File: src/rtl/sram_arb_pkg.sv
// Shared types and default constants for the SRAM arbiter.
package sram_arb_pkg;

  typedef enum logic [1:0] {
    IDLE = 2'd0,
    RD   = 2'd1,
    WR   = 2'd2,
    TURN = 2'd3
  } state_e;

  localparam int ADDR_W_DEF  = 18;
  localparam int DATA_W_DEF  = 16;
  localparam int ACC_CYC_DEF = 2;

  localparam logic [1:0] BE_INACTIVE = 2'b11;

endpackage

File: src/rtl/sram_arb_sched.sv
// Display/host grant selection. Defining SRAM_ARB_STARVE_GUARD_EN adds a
// display-run counter that hands one accept cycle to the host after MAX_DISP_RUN display grants.
module sram_arb_sched
  import sram_arb_pkg::*;
#(
  parameter int MAX_DISP_RUN = 8
)(
  input  logic Clk,
  input  logic Rst,
  input  logic accept,
  input  logic disp_req,
  input  logic host_req,
  output logic disp_gnt,
  output logic host_gnt
);

  logic host_first;

`ifdef SRAM_ARB_STARVE_GUARD_EN
  localparam int RUN_W = (MAX_DISP_RUN < 1) ? 1 : $clog2(MAX_DISP_RUN + 1);
  localparam logic [RUN_W-1:0] RUN_MAX = RUN_W'(MAX_DISP_RUN);

  logic [RUN_W-1:0] run_cnt;

  assign host_first = host_req && (run_cnt == RUN_MAX);

  // Saturates at RUN_MAX; any host grant restarts the run.
  always_ff @(posedge Clk) begin
    if (Rst) begin
      run_cnt <= '0;
    end else if (host_gnt) begin
      run_cnt <= '0;
    end else if (disp_gnt && (run_cnt != RUN_MAX)) begin
      run_cnt <= run_cnt + 1'b1;
    end
  end
`else
  logic unused_cfg;
  assign unused_cfg = ^{Clk, Rst, MAX_DISP_RUN[0]};
  assign host_first = 1'b0;
`endif

  assign disp_gnt = accept && disp_req && !host_first;
  assign host_gnt = accept && host_req && (!disp_req || host_first);

endmodule

File: src/rtl/sram_arbiter.sv
// Arbitrates a display read port and a host read/write port onto one async SRAM.
// Optional starvation guard: define SRAM_ARB_STARVE_GUARD_EN.
module sram_arbiter
  import sram_arb_pkg::*;
#(
  parameter int ADDR_W       = ADDR_W_DEF,
  parameter int DATA_W       = DATA_W_DEF,
  parameter int ACC_CYC      = ACC_CYC_DEF,
  parameter int MAX_DISP_RUN = 8
)(
  input  logic              Clk,
  input  logic              Rst,
  // display read port
  input  logic              disp_req,
  input  logic [ADDR_W-1:0] disp_addr,
  output logic              disp_gnt,
  output logic              disp_rvalid,
  output logic [DATA_W-1:0] disp_rdata,
  // host port
  input  logic              host_req,
  input  logic              host_we,
  input  logic [ADDR_W-1:0] host_addr,
  input  logic [DATA_W-1:0] host_wdata,
  input  logic [1:0]        host_be,
  output logic              host_gnt,
  output logic              host_rvalid,
  output logic [DATA_W-1:0] host_rdata,
  output logic              host_wdone,
  // SRAM side
  output logic [ADDR_W-1:0] SRAM_ADDR,
  output logic [1:0]        SRAM_BE,
  output logic              SRAM_NCE,
  output logic              SRAM_NOE,
  output logic              SRAM_NWE,
  output logic [DATA_W-1:0] sram_dq_out,
  output logic              sram_dq_oe,
  input  logic [DATA_W-1:0] sram_dq_in
);

  state_e     state, state_nxt;
  logic [3:0] acc_cnt, acc_nxt;
  logic       last, accept, owner_host;

  assign last   = (acc_cnt == 4'(ACC_CYC - 1));
  assign accept = !Rst && ((state == IDLE) || ((state == RD) && last));

  sram_arb_sched #(
    .MAX_DISP_RUN (MAX_DISP_RUN)
  ) u_sched (
    .Clk      (Clk),
    .Rst      (Rst),
    .accept   (accept),
    .disp_req (disp_req),
    .host_req (host_req),
    .disp_gnt (disp_gnt),
    .host_gnt (host_gnt)
  );

  always_comb begin
    state_nxt = state;
    acc_nxt   = '0;
    case (state)
      IDLE: state_nxt = IDLE;
      RD: begin
        if (last) state_nxt = IDLE;
        else      acc_nxt   = acc_cnt + 4'd1;
      end
      WR: begin
        if (last) state_nxt = TURN;
        else      acc_nxt   = acc_cnt + 4'd1;
      end
      TURN:    state_nxt = IDLE;
      default: state_nxt = IDLE;
    endcase
    // A grant only happens in an accept cycle, so it overrides the default path.
    if (disp_gnt || (host_gnt && !host_we)) begin
      state_nxt = RD;
    end else if (host_gnt) begin
      state_nxt = WR;
    end
  end

  always_ff @(posedge Clk) begin
    if (Rst) begin
      state       <= IDLE;
      acc_cnt     <= '0;
      owner_host  <= 1'b0;
      SRAM_ADDR   <= '0;
      SRAM_BE     <= BE_INACTIVE;
      SRAM_NCE    <= 1'b1;
      SRAM_NOE    <= 1'b1;
      SRAM_NWE    <= 1'b1;
      sram_dq_oe  <= 1'b0;
      sram_dq_out <= '0;
      disp_rvalid <= 1'b0;
      host_rvalid <= 1'b0;
      host_wdone  <= 1'b0;
      disp_rdata  <= '0;
      host_rdata  <= '0;
    end else begin
      state       <= state_nxt;
      acc_cnt     <= acc_nxt;
      disp_rvalid <= 1'b0;
      host_rvalid <= 1'b0;
      host_wdone  <= (state == WR) && last;

      // Read data is captured on the edge that closes the final RD cycle.
      if ((state == RD) && last) begin
        if (owner_host) begin
          host_rvalid <= 1'b1;
          host_rdata  <= sram_dq_in;
        end else begin
          disp_rvalid <= 1'b1;
          disp_rdata  <= sram_dq_in;
        end
      end

      // NOE stays high whenever the arbiter drives the bus.
      case (state_nxt)
        RD: begin
          SRAM_NCE   <= 1'b0;
          SRAM_NOE   <= 1'b0;
          SRAM_NWE   <= 1'b1;
          sram_dq_oe <= 1'b0;
        end
        WR: begin
          SRAM_NCE   <= 1'b0;
          SRAM_NOE   <= 1'b1;
          SRAM_NWE   <= 1'b0;
          sram_dq_oe <= 1'b1;
        end
        default: begin
          SRAM_NCE   <= 1'b1;
          SRAM_NOE   <= 1'b1;
          SRAM_NWE   <= 1'b1;
          sram_dq_oe <= 1'b0;
          SRAM_BE    <= BE_INACTIVE;
        end
      endcase

      if (disp_gnt) begin
        owner_host <= 1'b0;
        SRAM_ADDR  <= disp_addr;
        SRAM_BE    <= 2'b00;
      end else if (host_gnt) begin
        owner_host <= 1'b1;
        SRAM_ADDR  <= host_addr;
        SRAM_BE    <= ~host_be;
        if (host_we) sram_dq_out <= host_wdata;
      end
    end
  end

endmodule

File: config.mk
export PLATFORM = asap7
export DESIGN_NAME = sram_arbiter
export DESIGN_NICKNAME = d
export VERILOG_FILES = /design/src/rtl/sram_arb_pkg.sv /design/src/rtl/sram_arb_sched.sv /design/src/rtl/sram_arbiter.sv
export SDC_FILE = /design/constraint.sdc
export NUM_CORES = 1
export LEC_CHECK = 0
export BUFFER_PORTS_ARGS = -buffer_cell BUFx4_ASAP7_75t_R
export CORE_UTILIZATION = 40
export CORNER = BC
export CTS_BUF_LIST = BUFx8_ASAP7_75t_R
export DETAILED_ROUTE_END_ITERATION = 10
export GPL_ROUTABILITY_DRIVEN = 0
export HOLD_SLACK_MARGIN = 15.0
export MAX_ROUTING_LAYER = M5
export PLACE_DENSITY_LB_ADDON = 0.08
export SLEW_MARGIN = 10
export SYNTH_ARGS = -nofsm -noshare
export SYNTH_HDL_FRONTEND = slang
export SYNTH_SLANG_ARGS = --single-unit
File: constraint.sdc
# times in ps, capacitances in fF
create_clock -name Clk -period 438 [get_ports Clk]
set_clock_uncertainty 10 [all_clocks]
set_input_delay 43.8 -clock Clk [delete_from_list [all_inputs] [get_ports Clk]]
set_output_delay 43.8 -clock Clk [all_outputs]
set_load 10 [all_outputs]
# Word-level counts from Yosys, hierarchy flattened
# Index checks and enable logic that the tools add are counted.
[totals]
in_bits = 75
register_bits = 82
elab_cells = 67
[classes]
n_reduce_logical = 23
addsub = 1
bitwise = 5
eq_ne = 7
mux = 16
[ops]
columns = ["op", "n"]
rows = [
  ["$mux W18", 2],
  ["$mux W2", 7],
  ["$reduce_or A2 Y1", 5],
  ["$logic_and A1 B1 Y1", 7],
  ["$eq A2 B2 Y1 const B", 3],
  ["$mux W1", 6],
  ["$pmux W2 S3", 1],
  ["$add A4 B1 Y4 const B", 1],
  ["$eq A2 B1 Y1 const B", 2],
  ["$eq A4 B1 Y1 const B", 1],
  ["$not A1 Y1", 4],
  ["$reduce_and A2 Y1", 2],
  ["$logic_not A1 Y1", 3],
  ["$ne A3 B1 Y1 const B", 1],
  ["$reduce_and A3 Y1", 1],
  ["$reduce_or A3 Y1", 1],
  ["$logic_not A2 Y1", 1],
  ["$logic_or A1 B1 Y1", 2],
  ["$not A2 Y2", 1],
  ["$reduce_bool A2 Y1", 1],
]

# Logic depth before layout (Yosys ltp)
# Gate-level depths: netlist of run 1.
[depth]
depth_word = 14
ltp_mapped = 9
ltp_nobuf = 6

# Cells and area by module
# A second synthesis of run 1 with hierarchy kept.
[unflattened]
cells_unflattened = 406
hier_area_um2 = 52.852
[modules_own_cells]
columns = ["module", "instances", "cells_each", "area_each_um2"]
rows = [
  ["sram_arbiter", 1, 403, 52.605],
  ["sram_arb_sched", 1, 3, 0.248],
]

# Worst setup path before layout of run 1
# Ideal clock, no wire load.
[synth_path]
kind = "flip-flop to flip-flop"
from = "register acc_cnt[1]"
to = "register sram_dq_oe"
required_ps = 413.0
slack_ps = 226.5
stages_incl_launch_ff = 7
arrival_ps = 186.5
setup_ps = 15.0
path_cell_list = "DFFHQNx1 AND2x2 AO31x2 BUFx6f AND5x2 OA21x2 AND2x2"
[synth_via]
elab_chain_len = 11
elab_cells_between_ends = 16
[synth_lines]
columns = ["element", "line_no", "rtl"]
rows = [
  ["start, declared", "sram_arbiter.sv:41", "logic [3:0] acc_cnt, acc_nxt;"],
  ["start signal, assigned", "sram_arbiter.sv:102", "acc_cnt <= acc_nxt;"],
  ["$eq A4 B1 Y1 (*)", "sram_arbiter.sv:44", "assign last = (acc_cnt == 4'(ACC_CYC - 1));"],
  ["$logic_and A1 B1 Y1 (*)", "sram_arbiter.sv:45", "assign accept = !Rst && ((state == IDLE) || ((state == RD) && last));"],
  ["$logic_or A1 B1 Y1 (*)", "sram_arbiter.sv:45", ""],
  ["$logic_and A1 B1 Y1 (*)", "sram_arbiter.sv:45", ""],
  ["$logic_and A1 B1 Y1 (*) (2 in a row)", "sram_arb_sched.sv:44", "assign host_gnt = accept && host_req && (!disp_req || host_first);"],
  ["named net host_gnt", "sram_arbiter.sv:25", "output logic host_gnt,"],
  ["$logic_and A1 B1 Y1", "sram_arbiter.sv:76", "if (disp_gnt || (host_gnt && !host_we)) begin"],
  ["$logic_or A1 B1 Y1", "sram_arbiter.sv:76", ""],
  ["$mux W2 (*)", "sram_arbiter.sv:76", ""],
  ["$eq A2 B2 Y1 (*)", "sram_arbiter.sv:119", "case (state_nxt)"],
  ["$mux W1 (*)", "sram_arbiter.sv:119", ""],
  ["end signal, assigned", "sram_arbiter.sv:93", "sram_dq_oe <= 1'b0;"],
  ["end signal, assigned", "sram_arbiter.sv:124", "sram_dq_oe <= 1'b0;"],
  ["end signal, assigned", "sram_arbiter.sv:130", "sram_dq_oe <= 1'b1;"],
  ["end, declared", "sram_arbiter.sv:36", "output logic sram_dq_oe,"],
]
# Mark *: on every way through the listed nets, which the timed path passes. The rest lies on a longest branch.
# A chain may end at the register's enable or synchronous reset.

# Final worst setup path of run 1
[layout_path]
from = "register acc_cnt[1]"
to = "output disp_gnt"
[layout_via]
elab_chain_len = 5
[layout_lines]
columns = ["element", "line_no", "rtl"]
rows = [
  ["$eq A4 B1 Y1", "sram_arbiter.sv:44", ""],
  ["$logic_and A1 B1 Y1", "sram_arbiter.sv:45", ""],
  ["$logic_or A1 B1 Y1", "sram_arbiter.sv:45", ""],
  ["$logic_and A1 B1 Y1", "sram_arbiter.sv:45", ""],
  ["$logic_and A1 B1 Y1", "sram_arb_sched.sv:43", "assign disp_gnt = accept && disp_req && !host_first;"],
  ["end, declared", "sram_arbiter.sv:16", "output logic disp_gnt,"],
]
# Every way passes these cells.

==> out/results.tsv, run 1 <==
stage	metric	value	unit
worst_setup_path	critical path's slowest cell	NAND2x1	
floorplanning	initial core utilization	40.67	%
synthesis	Synthesis Warnings	1	
synthesis	Synth Instances	413	
finish	Layout Cell Area excl Fill	70.03	um^2
finish	nets	624	
worst_setup_path	Max stage delay on crit path	79	ps
floorplanning	Die W	13.49	um
sta	final max-slew violation count	0	
synthesis	Syn Nets	488	
drt	Routed M4 length	108	um
finish	Antenna diodes	0	
sta	Finish-stage setup viols	0	
power	Clock Power Share	31.5	%
sta	fin crit period	344.0	ps
worst_setup_path	Worst Path Required	384	ps
global_route	largest net degree at the start of global routing	42	
drt	routed vias	3961	
worst_hold_path	Tightest Hold Check Type	in -> reg	
placement	DP Area	67.52	um^2
floorplanning	# rows	42	
placement	Port Buf Inserts	151	
drt	antenna viol nets, final	0	
finish	most frequent cells in the layout	151 x BUFx4, 83 x INVx1, 82 x DFFHQNx1, 66 x OA211x2, 57 x NAND2x1	
clock_tree	worst-skew pair later-pin latency	41	ps
synthesis	Synth Register Bits	82	
drt	DRC	0	
power	Lkg Pwr	45.86	nW
finish	synth-to-layout area growth	32.64	%
job	# Max-Cap Violations	0	
placement	post-DP HPWL	872.3	um
clock_tree	clk sinks	82	
drt	WL M3	472	um
power	combinational power share	22.2	%
synthesis	Yosys top cell area share	45.29	%
global_route	first-pass GRT wire length	1.852	mm
sta	Max Freq	2.907	GHz
floorplanning	Die Y	13.49	um
finish	final std cells w/o fill	637	
worst_setup_path	CP Cell Sequence	AND2x2 > AO31x2 > NAND2x1 > INVx3 > BUFx4	
status	status	complete, no violations	
worst_setup_path	Worst EP arrival	290	ps
clock_tree	H-tree depth	3	
global_route	vias in the first global route	3945	
synthesis	area leader, netlist	DFFHQNx1	
global_route	GR Overflow Total	0	
sta	Worst Max-Slew Pin Slew	226.1	ps
global_route	total track usage	10.46	%
clock_tree	CTS buffer count	9	
clock_tree	clk root buf	BUFx8	
synthesis	Netlist cell types	23	
power	cell-internal power	468.4	uW
floorplanning	die area	181.9	um^2
clock_tree	Reg clk slew, reported paths	14	ps
synthesis	Avg Cell Area, Syn	0.1278	um^2
power	Sw Ratio	29.34	%
drt	DR WL/cell	1.846	um
sta	fin crit share	78.55	%
worst_setup_path	Crit Path Class	reg -> out	
drt	Detailed Route Iter0 Violations	98	
sta	Max-Slew Margin vs Limit	29.35	%
synthesis	Seq/Total Area, Yosys	45.29	%
drt	Via density	6.218	
sta	final setup TNS	0	ps
drt	first-pass detailed-route iteration total	4	
synthesis	mapped cell area	52.79	um^2
worst_setup_path	startpoint class of the critical path	flip-flop	
floorplanning	top-level I/O count	152	
finish	layout cell share with drive strength beyond 1	46.47	%
synthesis	Area contributors post-synth	DFFHQNx1 45%, OA211x2 15%, NAND2x1 9.4%	
power	PD cells	9469	nW/um^2
power	Peak VDD IR	3.496	mV
clock_tree	CTS tree	done	
floorplanning	Core Footprint	129.8	um^2
sta	RSZ-0062 raised after global routing	no	
placement	Post-Place Cells	619	
clock_tree	Max Root-Sink Buffers	2	
clock_tree	cts repair resizes	0	
power	net switching power	194.6	uW
drt	M2 Wirelength	507	um
drt	Total Wirelength	1.176	mm
worst_setup_path	crit end category	output pin	
sta	Hold Vio Cnt, Final	0	
finish	commonest non-fill, non-tap cell in the layout	BUFx4	
worst_setup_path	critical path peak fanout	39	
power	Seq pwr share	46.3	%
final cells by class:
type,count,area (um^2)
fillers,683,59.79
flip-flops and latches,82,23.91
multi-input cells,214,21.74
repair buffers,156,15.80
inverters,86,3.835
well taps,84,2.449
clock buffers,9,1.575
clock inverters,6,0.7144
critical path: cells and delay by family (launching register included):
| kind | cells | cell delay, ps |
|---|---|---|
| compound gates | 1 | 49 |
| buf+inv | 2 | 41 |
| flops | 1 | 47 |
| simple gates | 2 | 102 |
metal layers:
metal | global-route usage (%) | vias to the layer above | part of all wire (%)
M3 | 13.20 | 266 | 40
M4 | 3.334 | 90 | 9.2
M1 | - | 1625 | -
M6 | - | 0 | 0
M7 | - | - | 0
M2 | 18.94 | 1980 | 43
M5 | 4.478 | 0 | 7.5
final timing paths:
kind / startpoint / to / slack (ps) / cells past startpoint
worst max-delay path: acc_cnt[1] / disp_gnt / 94 / 5
worst min-delay path: host_wdata[5] / sram_dq_out[5] / 17 / 2
worst max register to register: acc_cnt[1] / disp_rdata[5] / 158 / 5
worst min register to register: acc_cnt[0] / acc_cnt[0] / 36 / 1
synthesized netlist by cell type:
master    number
BUFx6f         8
OR4x1          4
INVx2          1
AO221x1        4
INVx1         83
OA21x2         6
AO21x1        36
AND3x1        24
BUFx3          6
AND2x2         6
BUFx12f        2
NOR2x1         4
DFFHQNx1      82
INVx3          2
AO31x2         1
NAND2x1       57
AND4x1         1
AND5x2         2
XOR2x2         1
XNOR2x2        1
BUFx2         15
OA211x2       66
OR3x1          1
what timing repair did:
item                                   in CTS  in global routing
endpoints found under the hold margin       3                  2
hold buffers                                1                  2
setup buffers                               0                  0
setup endpoints to repair                   0                  0
power by group through the flow:
stage               Clock [mW]  Sequential [mW]  Combinational (mW)
global route             0.220            0.308               0.153
global placement             0            0.316               0.147
floorplan                    0            0.315               0.103
detailed placement           0            0.316               0.147
finish                   0.209            0.307               0.147
CTS                      0.212            0.307               0.148
metrics by stage:
step	hold slack, ps	setup WS (ps)	total power, mW	utilization [%]
final	17.16	93.95	0.6631	53.94
after global routing	15.17	80.73	0.6806	53.94
after CTS	16.33	97.25	0.6669	53.83
after detailed placement	35.95	115.0	0.4633	52.01
after global placement	36.37	117.1	0.4631	52.01
after floorplan	33.68	226.5	0.4182	-
flip-flops by register name, summed over array words and instances (netlist names):
signal and flops:
SRAM_ADDR 18, SRAM_BE 2, SRAM_NCE 1, SRAM_NOE 1, SRAM_NWE 1, acc_cnt 4
disp_rdata 16, disp_rvalid 1, host_rdata 16, host_rvalid 1, host_wdone 1, owner_host 1
sram_dq_oe 1, sram_dq_out 16, state 2
cells by family (layout without fill, tap and decap cells):
family | after synthesis | in the layout | share of synthesized area (%)
AO/OA/AOI/OAI | 113 | 113 | 23.25
XOR/XNOR | 2 | 2 | 0.6076
buffers and inverters | 117 | 257 | 13.53
flip-flops | 82 | 82 | 45.29
AND/OR/NAND/NOR | 99 | 99 | 17.32
Power figures use the tool's default switching activity.
==> run 2, diff against run 1 <==
Clock period 438 ps to 310 ps, I/O delays scaled along.
==> out/results.tsv, run 2 (same netlist as run 1, synthesis figures left out) <==
stage	metric	value	unit
status	status	complete, no violations	
finish	Top reg by flops	SRAM_ADDR	
worst_setup_path	crit end category	output pin	
worst_setup_path	critical path peak fanout	21	
global_route	busiest metal layer after global routing	M2	
drt	routed vias	4222	
clock_tree	H-tree depth	3	
finish	Antenna diodes	0	
placement	post-DP HPWL	859.7	um
drt	first-pass detailed-route iteration total	4	
sta	Hold WS	16.86	ps
sta	Max Freq	3.668	GHz
clock_tree	clk sinks	82	
job	# Max-Cap Violations	0	
power	PD cells	12960	nW/um^2
sta	Hold Vio Cnt, Final	0	
floorplanning	top-level I/O count	152	
drt	antenna viol nets, final	0	
worst_setup_path	r2r startpoint	acc_cnt[1]	
worst_setup_path	Worst Path Required	269	ps
finish	nets	674	
global_route	first-pass GRT wire length	1.899	mm
global_route	routing usage on M3	13.98	%
sta	final max-slew violation count	0	
sta	RSZ-0062 raised after global routing	no	
floorplanning	Die W	13.49	um
sta	final setup TNS	0	ps
worst_hold_path	hold-critical path depth	3	
global_route	largest net degree at the start of global routing	63	
power	Peak VDD IR	4.624	mV
global_route	grt M4 use	3.533	%
finish	synth-to-layout area growth	39.38	%
worst_setup_path	reg2reg setup slack	75	ps
drt	DRC	0	
sta	Max-Slew Margin vs Limit	59.31	%
sta	Worst Max-Slew Pin Slew	130.2	ps
global_route	GR Overflow Total	0	
global_route	total track usage	10.70	%
clock_tree	Reg clk slew, reported paths	14	ps
drt	Total Wirelength	1.217	mm
global_route	GR Layer Usage M2	19.28	%
clock_tree	CTS tree	done	
worst_setup_path	FF-to-FF End	sram_dq_out[1]	
floorplanning	Core Footprint	129.8	um^2
floorplanning	die area	181.9	um^2
clock_tree	CTS buffer count	9	
floorplanning	# rows	42	
drt	Via density	6.137	
sta	Finish-stage setup viols	0	
worst_hold_path	Hold EP	sram_dq_out[7]	
sta	fin crit period	272.6	ps
worst_hold_path	Tightest Hold Check Type	in -> reg	
finish	commonest non-fill, non-tap cell in the layout	BUFx4	
finish	most frequent cells in the layout	151 x BUFx4, 84 x INVx1, 82 x DFFHQNx1, 66 x OA211x2, 57 x NAND2x1	
finish	number of flip-flops in the largest register	18	
worst_setup_path	Crit Path Class	reg -> out	
clock_tree	worst-skew pair later-pin latency	41	ps
drt	Detailed Route Iter0 Violations	133	
clock_tree	cts repair resizes	0	
worst_setup_path	startpoint class of the critical path	flip-flop	
worst_setup_path	cell depth of the worst flop-to-flop path	5	
floorplanning	Die Y	13.49	um
worst_hold_path	min-delay src	host_wdata[7]	
placement	Port Buf Inserts	151	
floorplanning	initial core utilization	40.67	%
drt	DR WL/cell	1.769	um
power	Lkg Pwr	48.42	nW
finish	layout cell share with drive strength beyond 1	50.83	%
sta	fin crit share	87.94	%
clock_tree	Max Root-Sink Buffers	2	
worst_setup_path	Worst EP arrival	232	ps
global_route	vias in the first global route	4083	
clock_tree	clk root buf	BUFx8	
==> run 2: what timing repair did <==
action,4_1_cts,5_1_grt
hold buffers,42,6
setup buffers,0,0
endpoints found under the hold margin,55,6
==> run 2: per-layer routing <==
| metal | wire (um) | part of all wire (%) |
|---|---|---|
| M7 | 0 | 0 |
| M6 | 0 | 0 |
| M5 | 78 | 6.4 |
| M4 | 116 | 9.5 |
| M3 | 509 | 42 |
| M2 | 512 | 42 |
==> run 2: report_power, final <==
group	total (mW)	internal [mW]	switching, mW	leakage, nW
combinational	0.222	0.106	0.117	33.4
sequential	0.434	0.423	0.0107	13.3
clock	0.298	0.144	0.154	1.76
==> run 2: critical path, stage by stage, from the launching register on <==
cell,delay (ps)
DFFHQNx1,47
AND2x2,23
AO31x2,33
NAND2x1,46
INVx3,10
BUFx4,27
==> run 2: cell type report <==
class	count	area [um^2]
clock buffers	9	1.575
clock inverters	7	0.5540
fillers	662	56.24
inverters	86	3.835
multi-input cells	214	21.74
flip-flops and latches	82	23.91
well taps	84	2.449
repair buffers	206	19.52
==> run 2: how the worst max path moves through the flow <==
stage,startpoint,to,slack [ps],depth (start not counted)
floorplan,acc_cnt[1],sram_dq_oe,98,6
global placement,acc_cnt[1],sram_dq_out[5],75,5
detailed placement,acc_cnt[1],sram_dq_out[7],70,5
CTS,acc_cnt[1],disp_gnt,36,5
global route,acc_cnt[1],disp_gnt,26,5
finish,acc_cnt[1],disp_gnt,37,5
==> run 2: stage by stage <==
step / setup WS, ps / area, um^2 / std cells / utilization (%) / total power [mW]
floorplan: 98.49 / 52.79 / 413 / - / 0.5909
global placement: 74.57 / 67.96 / 624 / 52.35 / 0.6551
detailed placement: 69.84 / 67.96 / 624 / 52.35 / 0.6555
CTS: 35.69 / 73.15 / 682 / 56.35 / 0.9585
global route: 26.49 / 73.59 / 688 / 56.68 / 0.9812
finish: 37.38 / 73.59 / 688 / 56.68 / 0.9536
